--- config.mk ---
export PLATFORM = ihp-sg13g2
export DESIGN_NAME = hrm_control_unit_flat
export DESIGN_NICKNAME = d
export VERILOG_FILES = /design/src/rtl/hrm_control_unit_pkg.sv /design/src/rtl/hrm_control_unit_if.sv /design/src/rtl/hrm_control_unit_decode.sv /design/src/rtl/hrm_control_unit.sv /design/src/flat_wrapper.sv
export SDC_FILE = /design/constraint.sdc
export NUM_CORES = 1
export LEC_CHECK = 0
export BUFFER_PORTS_ARGS = -buffer_cell sg13g2_buf_2
export CORE_MARGIN = 25
export CORE_UTILIZATION = 56
export CTS_BUF_LIST = sg13g2_buf_2
export CTS_CLUSTER_DIAMETER = 200
export CTS_CLUSTER_SIZE = 5
export DETAILED_ROUTE_END_ITERATION = 10
export GPL_ROUTABILITY_DRIVEN = 0
export GPL_TIMING_DRIVEN = 0
export PLACE_DENSITY = 0.83
export SLEW_MARGIN = 25
export SYNTH_ARGS = -nofsm -noshare
export SYNTH_HDL_FRONTEND = slang
export SYNTH_SLANG_ARGS = --single-unit
--- constraint.sdc ---
create_clock -name clk -period 1.4 [get_ports clk]
set_input_delay 0.07 -clock clk [delete_from_list [all_inputs] [get_ports clk]]
set_output_delay 0.07 -clock clk [all_outputs]
set_load 0.02 [all_outputs]
--- src/rtl/hrm_control_unit_pkg.sv ---
// HRM CPU control unit: opcodes, ALU/R-select codes, states, decode bundle.
// Optional build macro HRM_ILLEGAL_TRAP_EN adds the TRAP state path.
package hrm_control_unit_pkg;

  localparam logic [3:0] OP_INBOX    = 4'h0;
  localparam logic [3:0] OP_OUTBOX   = 4'h1;
  localparam logic [3:0] OP_COPYFROM = 4'h2;
  localparam logic [3:0] OP_COPYTO   = 4'h3;
  localparam logic [3:0] OP_ADD      = 4'h4;
  localparam logic [3:0] OP_SUB      = 4'h5;
  localparam logic [3:0] OP_BUMPUP   = 4'h6;
  localparam logic [3:0] OP_BUMPDN   = 4'h7;
  localparam logic [3:0] OP_JUMP     = 4'h8;
  localparam logic [3:0] OP_JUMPZ    = 4'h9;
  localparam logic [3:0] OP_JUMPN    = 4'hA;
  localparam logic [3:0] OP_HALT     = 4'hF;

  localparam logic [2:0] ALU_ADD = 3'b000;
  localparam logic [2:0] ALU_SUB = 3'b001;
  localparam logic [2:0] ALU_INC = 3'b010;
  localparam logic [2:0] ALU_DEC = 3'b011;
  localparam logic [2:0] FLAG_Z  = 3'b000;
  localparam logic [2:0] FLAG_N  = 3'b100;

  localparam logic [1:0] RSEL_ALU = 2'd0;
  localparam logic [1:0] RSEL_MEM = 2'd1;
  localparam logic [1:0] RSEL_IN  = 2'd2;

  typedef enum logic [3:0] {
    S_FETCH,
    S_OPERAND,
    S_INDIR,
    S_EXEC,
    S_WB,
    S_WAIT_IN,
    S_WAIT_OUT,
    S_HALT,
    S_TRAP
  } state_t;

  typedef struct packed {
    logic       is_inbox;
    logic       is_outbox;
    logic       is_halt;
    logic       has_operand;
    logic       is_mem;
    logic       is_jump;
    logic       is_alu;
    logic       is_bump;
    logic       illegal;
    logic [2:0] alu_ctl;
  } dec_t;

endpackage

--- src/rtl/hrm_control_unit_if.sv ---
// HRM control unit bus: program ROM, data RAM, R/ALU control and I/O queues.
// master = control unit side, slave = datapath / memories side.
interface hrm_control_unit_if #(
  parameter int PC_W   = 8,
  parameter int ADDR_W = 5
);
  logic [7:0]        pmem_data;
  logic [PC_W-1:0]   pc;
  logic [7:0]        mem_rdata;
  logic [ADDR_W-1:0] mem_addr;
  logic              mem_wr;
  logic [2:0]        alu_ctl;
  logic              alu_flag;
  logic              r_ld;
  logic [1:0]        r_sel;
  logic              inbox_valid;
  logic              inbox_rd;
  logic              outbox_ready;
  logic              outbox_wr;
  logic              halted;
  logic              illegal;

  modport master (
    input  pmem_data, mem_rdata, alu_flag,
    input  inbox_valid, outbox_ready,
    output pc, mem_addr, mem_wr, alu_ctl,
    output r_ld, r_sel, inbox_rd, outbox_wr,
    output halted, illegal
  );

  modport slave (
    output pmem_data, mem_rdata, alu_flag,
    output inbox_valid, outbox_ready,
    input  pc, mem_addr, mem_wr, alu_ctl,
    input  r_ld, r_sel, inbox_rd, outbox_wr,
    input  halted, illegal
  );
endinterface

--- src/rtl/hrm_control_unit_decode.sv ---
// HRM opcode decoder: 4-bit op field to instruction class flags and ALU code.
module hrm_control_unit_decode
  import hrm_control_unit_pkg::*;
(
  input  logic [3:0] op,
  output dec_t       dec
);

  always_comb begin
    dec = '0;
    unique case (op)
      OP_INBOX:  dec.is_inbox  = 1'b1;
      OP_OUTBOX: dec.is_outbox = 1'b1;
      OP_HALT:   dec.is_halt   = 1'b1;
      OP_COPYFROM, OP_COPYTO: begin
        dec.has_operand = 1'b1;
        dec.is_mem      = 1'b1;
      end
      OP_ADD, OP_SUB, OP_BUMPUP, OP_BUMPDN: begin
        dec.has_operand = 1'b1;
        dec.is_mem      = 1'b1;
        dec.is_alu      = 1'b1;
        dec.is_bump     = op[1];
        dec.alu_ctl     = {1'b0, op[1:0]};
      end
      OP_JUMP, OP_JUMPZ: begin
        dec.has_operand = 1'b1;
        dec.is_jump     = 1'b1;
        dec.alu_ctl     = FLAG_Z;
      end
      OP_JUMPN: begin
        dec.has_operand = 1'b1;
        dec.is_jump     = 1'b1;
        dec.alu_ctl     = FLAG_N;
      end
      default: dec.illegal = 1'b1;
    endcase
  end

endmodule

--- src/rtl/hrm_control_unit.sv ---
// HRM CPU instruction sequencer (FSM, pc, IR, AR, OPD).
// Build macro HRM_ILLEGAL_TRAP_EN: opcodes B-E trap instead of acting as NOPs.
module hrm_control_unit
  import hrm_control_unit_pkg::*;
#(
  parameter int PC_W   = 8,
  parameter int ADDR_W = 5
) (
  input logic               clk,
  input logic               rst,
  hrm_control_unit_if.master bus
);

`ifdef HRM_ILLEGAL_TRAP_EN
  localparam state_t ILL_NEXT = S_TRAP;
`else
  localparam state_t ILL_NEXT = S_FETCH;
`endif

  state_t            state_q, state_d;
  logic [PC_W-1:0]   pc_q, pc_d;
  logic [7:0]        ir_q, ir_d;
  logic [7:0]        opd_q, opd_d;
  logic [ADDR_W-1:0] ar_q, ar_d;
  logic [7:0]        dec_byte;
  dec_t              dec;
  logic              unused;

  // Decode the incoming byte while fetching, the latched IR afterwards.
  assign dec_byte = (state_q == S_FETCH) ? bus.pmem_data : ir_q;

  hrm_control_unit_decode u_dec (
    .op  (dec_byte[7:4]),
    .dec (dec)
  );

  assign bus.pc       = pc_q;
  assign bus.mem_addr = ar_q;
  assign unused = &{1'b0, dec_byte[3:0], ir_q[2:0], bus.mem_rdata};

  always_ff @(posedge clk) begin
    if (rst) begin
      state_q <= S_FETCH;
      pc_q    <= '0;
      ir_q    <= '0;
      ar_q    <= '0;
      opd_q   <= '0;
    end else begin
      state_q <= state_d;
      pc_q    <= pc_d;
      ir_q    <= ir_d;
      ar_q    <= ar_d;
      opd_q   <= opd_d;
    end
  end

  always_comb begin
    state_d       = state_q;
    pc_d          = pc_q;
    ir_d          = ir_q;
    ar_d          = ar_q;
    opd_d         = opd_q;
    bus.mem_wr    = 1'b0;
    bus.alu_ctl   = 3'b000;
    bus.r_ld      = 1'b0;
    bus.r_sel     = RSEL_ALU;
    bus.inbox_rd  = 1'b0;
    bus.outbox_wr = 1'b0;
    bus.halted    = 1'b0;
    bus.illegal   = 1'b0;
    // Strobes stay quiet in the reset cycle even mid-instruction.
    if (!rst) begin
      unique case (state_q)
        S_FETCH: begin
          ir_d = bus.pmem_data;
          pc_d = pc_q + 1'b1;
          unique case (1'b1)
            dec.is_inbox:    state_d = S_WAIT_IN;
            dec.is_outbox:   state_d = S_WAIT_OUT;
            dec.is_halt:     state_d = S_HALT;
            dec.has_operand: state_d = S_OPERAND;
            default:         state_d = ILL_NEXT;
          endcase
        end
        S_OPERAND: begin
          ar_d    = bus.pmem_data[ADDR_W-1:0];
          opd_d   = bus.pmem_data;
          pc_d    = pc_q + 1'b1;
          state_d = (dec.is_mem && ir_q[3]) ? S_INDIR : S_EXEC;
        end
        S_INDIR: begin
          ar_d    = bus.mem_rdata[ADDR_W-1:0];
          state_d = S_EXEC;
        end
        S_EXEC: begin
          bus.alu_ctl = dec.alu_ctl;
          state_d     = S_FETCH;
          unique case (1'b1)
            dec.is_alu: begin
              bus.r_ld  = 1'b1;
              bus.r_sel = RSEL_ALU;
              if (dec.is_bump) state_d = S_WB;
            end
            dec.is_jump: begin
              if (ir_q[7:4] == OP_JUMP || bus.alu_flag)
                pc_d = PC_W'(opd_q);
            end
            ir_q[7:4] == OP_COPYFROM: begin
              bus.r_ld  = 1'b1;
              bus.r_sel = RSEL_MEM;
            end
            ir_q[7:4] == OP_COPYTO: bus.mem_wr = 1'b1;
            default: ;
          endcase
        end
        S_WB: begin
          bus.mem_wr = 1'b1;
          state_d    = S_FETCH;
        end
        S_WAIT_IN: begin
          if (bus.inbox_valid) begin
            bus.inbox_rd = 1'b1;
            bus.r_ld     = 1'b1;
            bus.r_sel    = RSEL_IN;
            state_d      = S_FETCH;
          end
        end
        S_WAIT_OUT: begin
          if (bus.outbox_ready) begin
            bus.outbox_wr = 1'b1;
            state_d       = S_FETCH;
          end
        end
        S_HALT: bus.halted = 1'b1;
        S_TRAP: begin
          bus.halted = 1'b1;
`ifdef HRM_ILLEGAL_TRAP_EN
          bus.illegal = 1'b1;
`endif
        end
        default: state_d = S_FETCH;
      endcase
    end
  end

endmodule
--- src/flat_wrapper.sv ---
// flat-port wrapper written by rule: the top's interface ports become plain ports
module hrm_control_unit_flat import hrm_control_unit_pkg::*;
#(
  parameter int PC_W   = 8,
  parameter int ADDR_W = 5
)
  (clk, rst, bus_pmem_data, bus_mem_rdata, bus_alu_flag, bus_inbox_valid, bus_outbox_ready, bus_pc, bus_mem_addr, bus_mem_wr, bus_alu_ctl, bus_r_ld, bus_r_sel, bus_inbox_rd, bus_outbox_wr, bus_halted, bus_illegal);
  hrm_control_unit_if #(.PC_W(PC_W), .ADDR_W(ADDR_W)) bus_i ();
  input logic clk;
  input logic rst;
  input wire logic [$bits(bus_i.pmem_data)-1:0] bus_pmem_data;
  input wire logic [$bits(bus_i.mem_rdata)-1:0] bus_mem_rdata;
  input wire logic [$bits(bus_i.alu_flag)-1:0] bus_alu_flag;
  input wire logic [$bits(bus_i.inbox_valid)-1:0] bus_inbox_valid;
  input wire logic [$bits(bus_i.outbox_ready)-1:0] bus_outbox_ready;
  output wire logic [$bits(bus_i.pc)-1:0] bus_pc;
  output wire logic [$bits(bus_i.mem_addr)-1:0] bus_mem_addr;
  output wire logic [$bits(bus_i.mem_wr)-1:0] bus_mem_wr;
  output wire logic [$bits(bus_i.alu_ctl)-1:0] bus_alu_ctl;
  output wire logic [$bits(bus_i.r_ld)-1:0] bus_r_ld;
  output wire logic [$bits(bus_i.r_sel)-1:0] bus_r_sel;
  output wire logic [$bits(bus_i.inbox_rd)-1:0] bus_inbox_rd;
  output wire logic [$bits(bus_i.outbox_wr)-1:0] bus_outbox_wr;
  output wire logic [$bits(bus_i.halted)-1:0] bus_halted;
  output wire logic [$bits(bus_i.illegal)-1:0] bus_illegal;
  assign bus_i.pmem_data = bus_pmem_data;
  assign bus_i.mem_rdata = bus_mem_rdata;
  assign bus_i.alu_flag = bus_alu_flag;
  assign bus_i.inbox_valid = bus_inbox_valid;
  assign bus_i.outbox_ready = bus_outbox_ready;
  assign bus_pc = bus_i.pc;
  assign bus_mem_addr = bus_i.mem_addr;
  assign bus_mem_wr = bus_i.mem_wr;
  assign bus_alu_ctl = bus_i.alu_ctl;
  assign bus_r_ld = bus_i.r_ld;
  assign bus_r_sel = bus_i.r_sel;
  assign bus_inbox_rd = bus_i.inbox_rd;
  assign bus_outbox_wr = bus_i.outbox_wr;
  assign bus_halted = bus_i.halted;
  assign bus_illegal = bus_i.illegal;
  hrm_control_unit #(.PC_W(PC_W), .ADDR_W(ADDR_W)) u_core (.clk(clk), .rst(rst), .bus(bus_i));
endmodule
==> flow_summary.yaml, run 1 <==
floorplanning:
  dieWidth_um: 125
  core_area_um2: 5310
  rows: 19
  initial_utilization_pct: 58.8
  dieHeight_um: 125
  ios: 45
  tapCellCount: 0
  fp.dieArea_um2: 15500
sta:
  hold_violations: 0
  pins_over_their_fanout_limit: 0
  worstMarginPinSlew_ps: 276
  post-route-min-period_ps: 1410
  fin_crit_sh_pct: 101
  fin_skew_ps: 8.58
  fin_worst_hold_slack_ps: 17.7
  setup_viol: 1
  postLayoutSetupSlackWorst_ps: -14.4
  slew_violations: 0
  fmaxAchievable_mhz: 707
  rsz_0062_raised_after_global_routing: "true"
  slew_headroom_pct: 89.0
clocking:
  clock-sinks: 29
  numCtsBuffers: 9
  clock-root-buffer: "sg13g2_buf_2"
  clock_path_buffers: 2
  worst_skew_pair.late_latency_ps: 240
  h-tree-depth: 3
  worst_setup_hold_path_clk_slew_ps: 60
  tritoncts: "built"
setup_path:
  number_of_cell_instances_on_the_worst_register_to_register_path: 9
  worstReg2RegEnd: "u_core.bus.pc[5]$_SDFFE_PP0P_"
  crit_type: "flip-flop to primary output"
  startpoint_of_the_most_critical_register_to_register_path: "u_core.state_q[1]$_SDFFE_PP0P_"
  r2r_slack_ps: 100
  timing.critical_path.required_ps: 1330
  cp_max_fo: 8
  worst_setup_path_start_kind: "flip-flop"
  arrival_ps: 1340
  setup.worst_path.end_class: "primary output"
outcome:
  outcome: "finished with violations"
  violations: "setup timing"
global_route:
  grt_antenna_before_repair: 0
  via_count_of_the_first_global_routing_pass: 1710
  tot_gr_track_use_pct: 6.14
  global_route_wire_length_before_repair_um: 10700
  grt_max_degree: 9
  grt_overflow: 0
yosys:
  cells_after_synthesis: 217
  ys_seq_elements: 29
  ys_seq_area_share_pct: 45.5
  postSynth.topFlopCell: "sg13g2_dfrbpq_1"
  netlist-cell-type-count: 31
  synth.top_cells.by_area: "sg13g2_dfrbpq_1, sg13g2_nand2_1, sg13g2_a21oi_1"
  mappedNetlistArea_um2: 3120
  synth_warn: 1
  cell_taking_the_most_area_after_synthesis: "sg13g2_dfrbpq_1"
  syn-mean-instance-area_um2: 14.4
  post-synth-top-area-fraction_pct: 45.5
layout:
  insertedDiodeCount: 0
  fraction_of_layout_instances_using_a_drive_strength_above_1_pct: 22.0
  area.growth.synth_to_final_pct: 30.0
  nets: 334
pwr:
  fin_total_pwr_mw: 2.41
  static-leakage-power_nw: 102
  vdd.ir_drop.worst_mv: 7.38
  power.density_cell_area_nw_per_um2: 595
drt:
  final_antenna_net_count: 0
  detail_route.drc_violations: 0
  first_iteration_detailed_routing_drc_count: 115
  via_count: 1746
  wl_per_cell_um: 22.6
  first_pass_iters: 4
  routed_wl_um: 7100
  routed_vias_inst: 5.56
min_path:
  hold_start: "bus_pmem_data[2]"
  holdPathStages: 3
  worst_hold_path.endpoint: "u_core.opd_q[2]$_SDFFE_PP0P_"
  timing.hold.worst.class: "input pin to flip-flop"
placement:
  dp.final_hpwl_um: 5270
  io_buffers: 38
job:
  cap_viol_max_count: 0
placed cells by master, fill, tap and decap left out, types with 2 or more instances in the layout:
cell type,netlist,routed
sg13g2_a21oi_1,29,29
sg13g2_a221oi_1,4,4
sg13g2_a22oi_1,7,7
sg13g2_and2_1,4,3
sg13g2_and3_1,2,2
sg13g2_and4_1,2,2
sg13g2_buf_1,10,22
sg13g2_buf_2,4,51
sg13g2_buf_8,0,4
sg13g2_dfrbpq_1,29,26
sg13g2_dfrbpq_2,0,3
sg13g2_inv_1,9,12
sg13g2_mux2_1,2,2
sg13g2_nand2_1,41,41
sg13g2_nand2b_1,9,9
sg13g2_nand3_1,6,6
sg13g2_nand3b_1,4,4
sg13g2_nand4_1,2,2
sg13g2_nor2_1,12,11
sg13g2_nor2_2,1,2
sg13g2_nor2b_1,4,3
sg13g2_nor3_1,13,12
sg13g2_nor3_2,2,3
sg13g2_o21ai_1,7,7
sg13g2_or2_1,2,2
sg13g2_or3_1,2,2
sg13g2_tiehi,1,29
sg13g2_xnor2_1,3,3
worst max path at each step:
| stage | from | to | slack [ps] |
|---|---|---|---|
| final | u_core.state_q[2]$_SDFFE_PP0P_ | bus_alu_ctl[1] | -10 |
| after global placement | u_core.state_q[2]$_SDFFE_PP0P_ | u_core.bus.pc[4]$_SDFFE_PP0P_ | 100 |
| after global routing | u_core.state_q[2]$_SDFFE_PP0P_ | bus_alu_ctl[1] | -100 |
| after floorplan | u_core.state_q[2]$_SDFFE_PP0P_ | u_core.bus.pc[2]$_SDFFE_PP0P_ | 310 |
| after detailed placement | u_core.state_q[1]$_SDFFE_PP0P_ | u_core.bus.pc[5]$_SDFFE_PP0P_ | -10 |
| after CTS | u_core.state_q[2]$_SDFFE_PP0P_ | bus_r_ld | 0.5 |
cell usage after synthesis (all sizes together), types with 2 or more instances:
cell and number:
inv 9, nor2b 4, mux2 2, a221oi 4, nor2 13, or2 2, and3 2, nor3 15
nor4 2, xnor2 3, and2 4, a21oi 30, nand3b 4, or3 2, nand4 2, dfrbpq 29
nand2 41, a22oi 7, nand2b 9, and4 2, o21ai 7, nand3 6, buf 14
worst max-delay path, stage by stage (launching register included):
cell	delay, ps
sg13g2_dfrbpq_2	210
sg13g2_buf_8	80
sg13g2_buf_16	70
sg13g2_nand3b_1	180
sg13g2_nor3_1	270
sg13g2_and3_1	190
sg13g2_buf_2	100
metrics by stage:
step                      TNS (ps)  area [µm²]  setup WS [ps]  utilization (%)  cells
final                        -14.4        4060          -14.4             76.5    314
after global routing          -395        4060          -98.2             76.5    314
after CTS                        0        4000          0.457             75.4    312
after global placement           0        3670           95.7             69.1    283
after floorplan                  0        3330            313                -    245
after detailed placement     -15.8        3750          -9.85             70.6    294
layer usage:
metal   share of wire (%)  routed length (µm)  GRT usage [%]  up-vias
Metal5                  0                   0              0        -
Metal4                2.2                 156         0.0890        0
Metal3                 44                3110           9.39       31
Metal2                 54                3840           15.8      785
Metal1                  -                   -              -      930
cells by family after synthesis:
family          synth area share [%]
simple gates                    30.3
compound gates                  15.6
flops                           45.5
buf+inv                         5.06
xor+xnor                        1.86
mux                             1.16
other cells                    0.465
power breakdown:
part	switching (mW)	internal, mW
Sequential	0.0768	1.31
Clock	0.194	0.132
Combinational	0.405	0.295
Total	0.676	1.74
layout make-up:
cell class	instances	area [µm²]
fill	238	1250
clock inverter	3	16.3
inverter	9	49.0
sequential	29	1430
tie	30	218
clock buffer	9	81.6
multi-input combinational	163	1560
buffer	14	138
timing repair buffer	57	573
registers in the layout (all words and copies together), names as in the netlist:
signal,flops
u_core.opd_q,8
u_core.bus.pc,8
u_core.ir_q,5
u_core.bus.mem_addr,5
u_core.state_q,3
repair_timing:
action | 4_1_cts | 5_1_grt
gates cloned | 0 | 0
hold buffers | 0 | 1
setup endpoints to repair | 12 | 16
setup buffers | 6 | 2
gates resized for setup | 15 | 8
pin swaps | 2 | 3
endpoints found under the hold margin | 0 | 1
No activity file was read; power rests on OpenSTA's default activity.
==> run 2: changes to the inputs <==
- CELL_PAD_IN_SITES_DETAIL_PLACEMENT: unset -> 0
- CELL_PAD_IN_SITES_GLOBAL_PLACEMENT: unset -> 2
- CORE_UTILIZATION: 56 -> 35
- PLACE_DENSITY: 0.83 -> unset
- PLACE_DENSITY_LB_ADDON: unset -> 0.1
==> run 2 against run 1 <==
The run now ends clean. Fmax is 6.1% higher. Clock skew rose by 6.9 ps. Global-route usage is 1.1 points lower. Core utilization shrank 26 points. Sequential share of layout area decreased by 1.7 points. Sequential cell count is the same. Combinational power rose by 10%. Worst hold slack improved by 3.6 ps. Non-clock buffer count increased by 15. Clock power grew 2%. Critical path type unchanged.
==> flow_summary.yaml, run 2 (same netlist as run 1, synthesis figures left out) <==
floorplanning:
  tapCellCount: 0
  dieHeight_um: 144
  initial_utilization_pct: 36.8
  core_area_um2: 8490
  rows: 24
  ios: 45
  fp.dieArea_um2: 20900
  dieWidth_um: 144
setup_path:
  cp_max_fo: 7
  arrival_ps: 1260
  startpoint_of_the_most_critical_register_to_register_path: "u_core.state_q[1]$_SDFFE_PP0P_"
  crit_type: "flip-flop to primary output"
  crit_buf_inv: 3
  worst_path_largest_cell_delay_ps: 220
  timing.critical_path.required_ps: 1330
  crit_slowest_cell: "sg13g2_dfrbpq_2"
  worst_setup_path_start_kind: "flip-flop"
  setup.worst_path.end_class: "primary output"
  critical_path.top_delay_family: "simple AND/OR/NAND/NOR gates"
  cp_cell_sequence: "buf_8 -> buf_16 -> nand3b_1 -> nor4_2 -> nor2b_2 -> o21ai_1 -> nand2b_1 -> buf_2"
  worst_setup_path_startpoint: "u_core.state_q[1]$_SDFFE_PP0P_"
layout:
  final.fill_count: 549
  mostFrequentLayoutCell: "sg13g2_buf_2"
  fraction_of_layout_instances_using_a_drive_strength_above_1_pct: 23.4
  area.growth.synth_to_final_pct: 36.6
  insertedDiodeCount: 0
  multi_input_comb_area_um2: 1590
  nets: 349
  stdcell_area_um2: 4270
  mostFrequentLayoutCells: "sg13g2_buf_2, sg13g2_nand2_1, sg13g2_buf_1"
  final_cells: 329
  final_cell_utilization_of_the_core_pct: 50.2
  area.sequential_um2: 1430
pwr:
  switching_power_mw: 0.700
  pwr-share-clk_pct: 13.3
  power.density_cell_area_nw_per_um2: 586
  vdd.ir_drop.worst_mv: 7.35
  fin_total_pwr_mw: 2.50
  total_internal_power_mw: 1.80
  static-leakage-power_nw: 276
  p_sw_share_pct: 28.0
  seq_power_share_pct: 55.7
  share_comb_of_total_power_pct: 30.9
clocking:
  h-tree-depth: 3
  clock_path_buffers: 2
  clock-sinks: 29
  clock-root-buffer: "sg13g2_buf_2"
  worst_setup_hold_path_clk_slew_ps: 50
  worst_skew_pair.late_latency_ps: 250
  numCtsBuffers: 9
  tritoncts: "built"
sta:
  fmaxAchievable_mhz: 750
  fin_skew_ps: 15.5
  hold_violations: 0
  setup_tns_ps: 0
  worstMarginPinSlew_ps: 281
  pins_over_their_fanout_limit: 0
  postLayoutSetupSlackWorst_ps: 67.1
  slew_violations: 0
  rsz_0062_raised_after_global_routing: "true"
  fin_crit_sh_pct: 95.2
  fin_worst_hold_slack_ps: 21.3
  post-route-min-period_ps: 1330
  setup_viol: 0
  slew_headroom_pct: 88.8
drt:
  detail_route.drc_violations: 0
  first_iteration_detailed_routing_drc_count: 144
  routed_vias_inst: 5.33
  via_count: 1754
  wl_metal2_um: 3900
  metal3RoutedLength_um: 3700
  routed_wl_um: 7690
  first_pass_iters: 4
  routed-wl-metal4_um: 94
  wl_per_cell_um: 23.4
  final_antenna_net_count: 0
placement:
  numPlacedInstances: 294
  io_buffers: 38
  dp.final_hpwl_um: 5860
  placed_cell_area_um2: 3750
  dp_slack_ps: -57.1
global_route:
  tot_gr_track_use_pct: 5.09
  global_route_wire_length_before_repair_um: 11900
  via_count_of_the_first_global_routing_pass: 1913
  grt_max_degree: 9
  grt_overflow: 0
  grt_antenna_before_repair: 0
outcome:
  outcome: "finished clean"
job:
  cap_viol_max_count: 0
min_path:
  timing.hold.worst.class: "input pin to flip-flop"
  hold_start: "bus_pmem_data[0]"
run 2: cell count changes in the layout (fill, tap and decap cells not counted), moves of 2 or more:
| cell | delta |
|---|---|
| sg13g2_buf_1 | +10 |
| sg13g2_dlygate4sd3_1 | +3 |
| sg13g2_nor3_1 | -3 |
| sg13g2_nor3_2 | +3 |
| sg13g2_buf_8 | +2 |
| sg13g2_nor2_1 | -2 |
| sg13g2_nor2_2 | +2 |
run 2: power groups by stage:
stage          sequential, mW  clock, mW  combinational, mW
3_3_place_gp             1.40          0              0.606
5_1_grt                  1.40      0.393              0.855
4_1_cts                  1.39      0.349              0.712
3_5_place_dp             1.40          0              0.628
2_1_floorplan            1.41          0              0.394
6_report                 1.39      0.333              0.773
run 2: worst min-delay path, delay by kind of cell:
kind                   cells  cell delay, ps
AOI/OAI and AO/OA          1              50
buffers and inverters      1              60
and+or+nand+nor            1              40
run 2: timing repair:
item / 4_1_cts / 5_1_grt
hold buffers: 1 / 3
endpoints found under the setup margin: 20 / 23
pin swaps: 3 / 10
gates resized for setup: 19 / 17
hold endpoints to repair: 1 / 3
setup buffers: 15 / 9
run 2: worst paths after layout:
path,endpoint,slack (ps),cells past startpoint
max,bus_r_ld,70,8
min,u_core.opd_q[0]$_SDFFE_PP0P_,20,3
max reg2reg,u_core.state_q[1]$_SDFFE_PP0P_,100,14
min reg2reg,u_core.bus.mem_addr[2]$_SDFFE_PP0P_,300,2
run 2: layer usage:
metal | GRT usage [%] | vias up | part of all wire, %
Metal2 | 11.5 | 776 | 51
Metal4 | 0.0430 | 0 | 1.2
Metal5 | 0 | - | 0
Metal3 | 9.01 | 17 | 48
Metal1 | - | 961 | -
run 2: cell type report:
type                            instances  share of cell area (%)
Multi-Input combinational cell        163                    37.3
Inverter                                9                    1.15
Clock buffer                            9                    1.91
Buffer                                 13                    3.45
Clock inverter                          3                   0.383
Sequential cell                        29                    33.4
Tie cell                               30                    5.10
Timing Repair Buffer                   73                    17.3
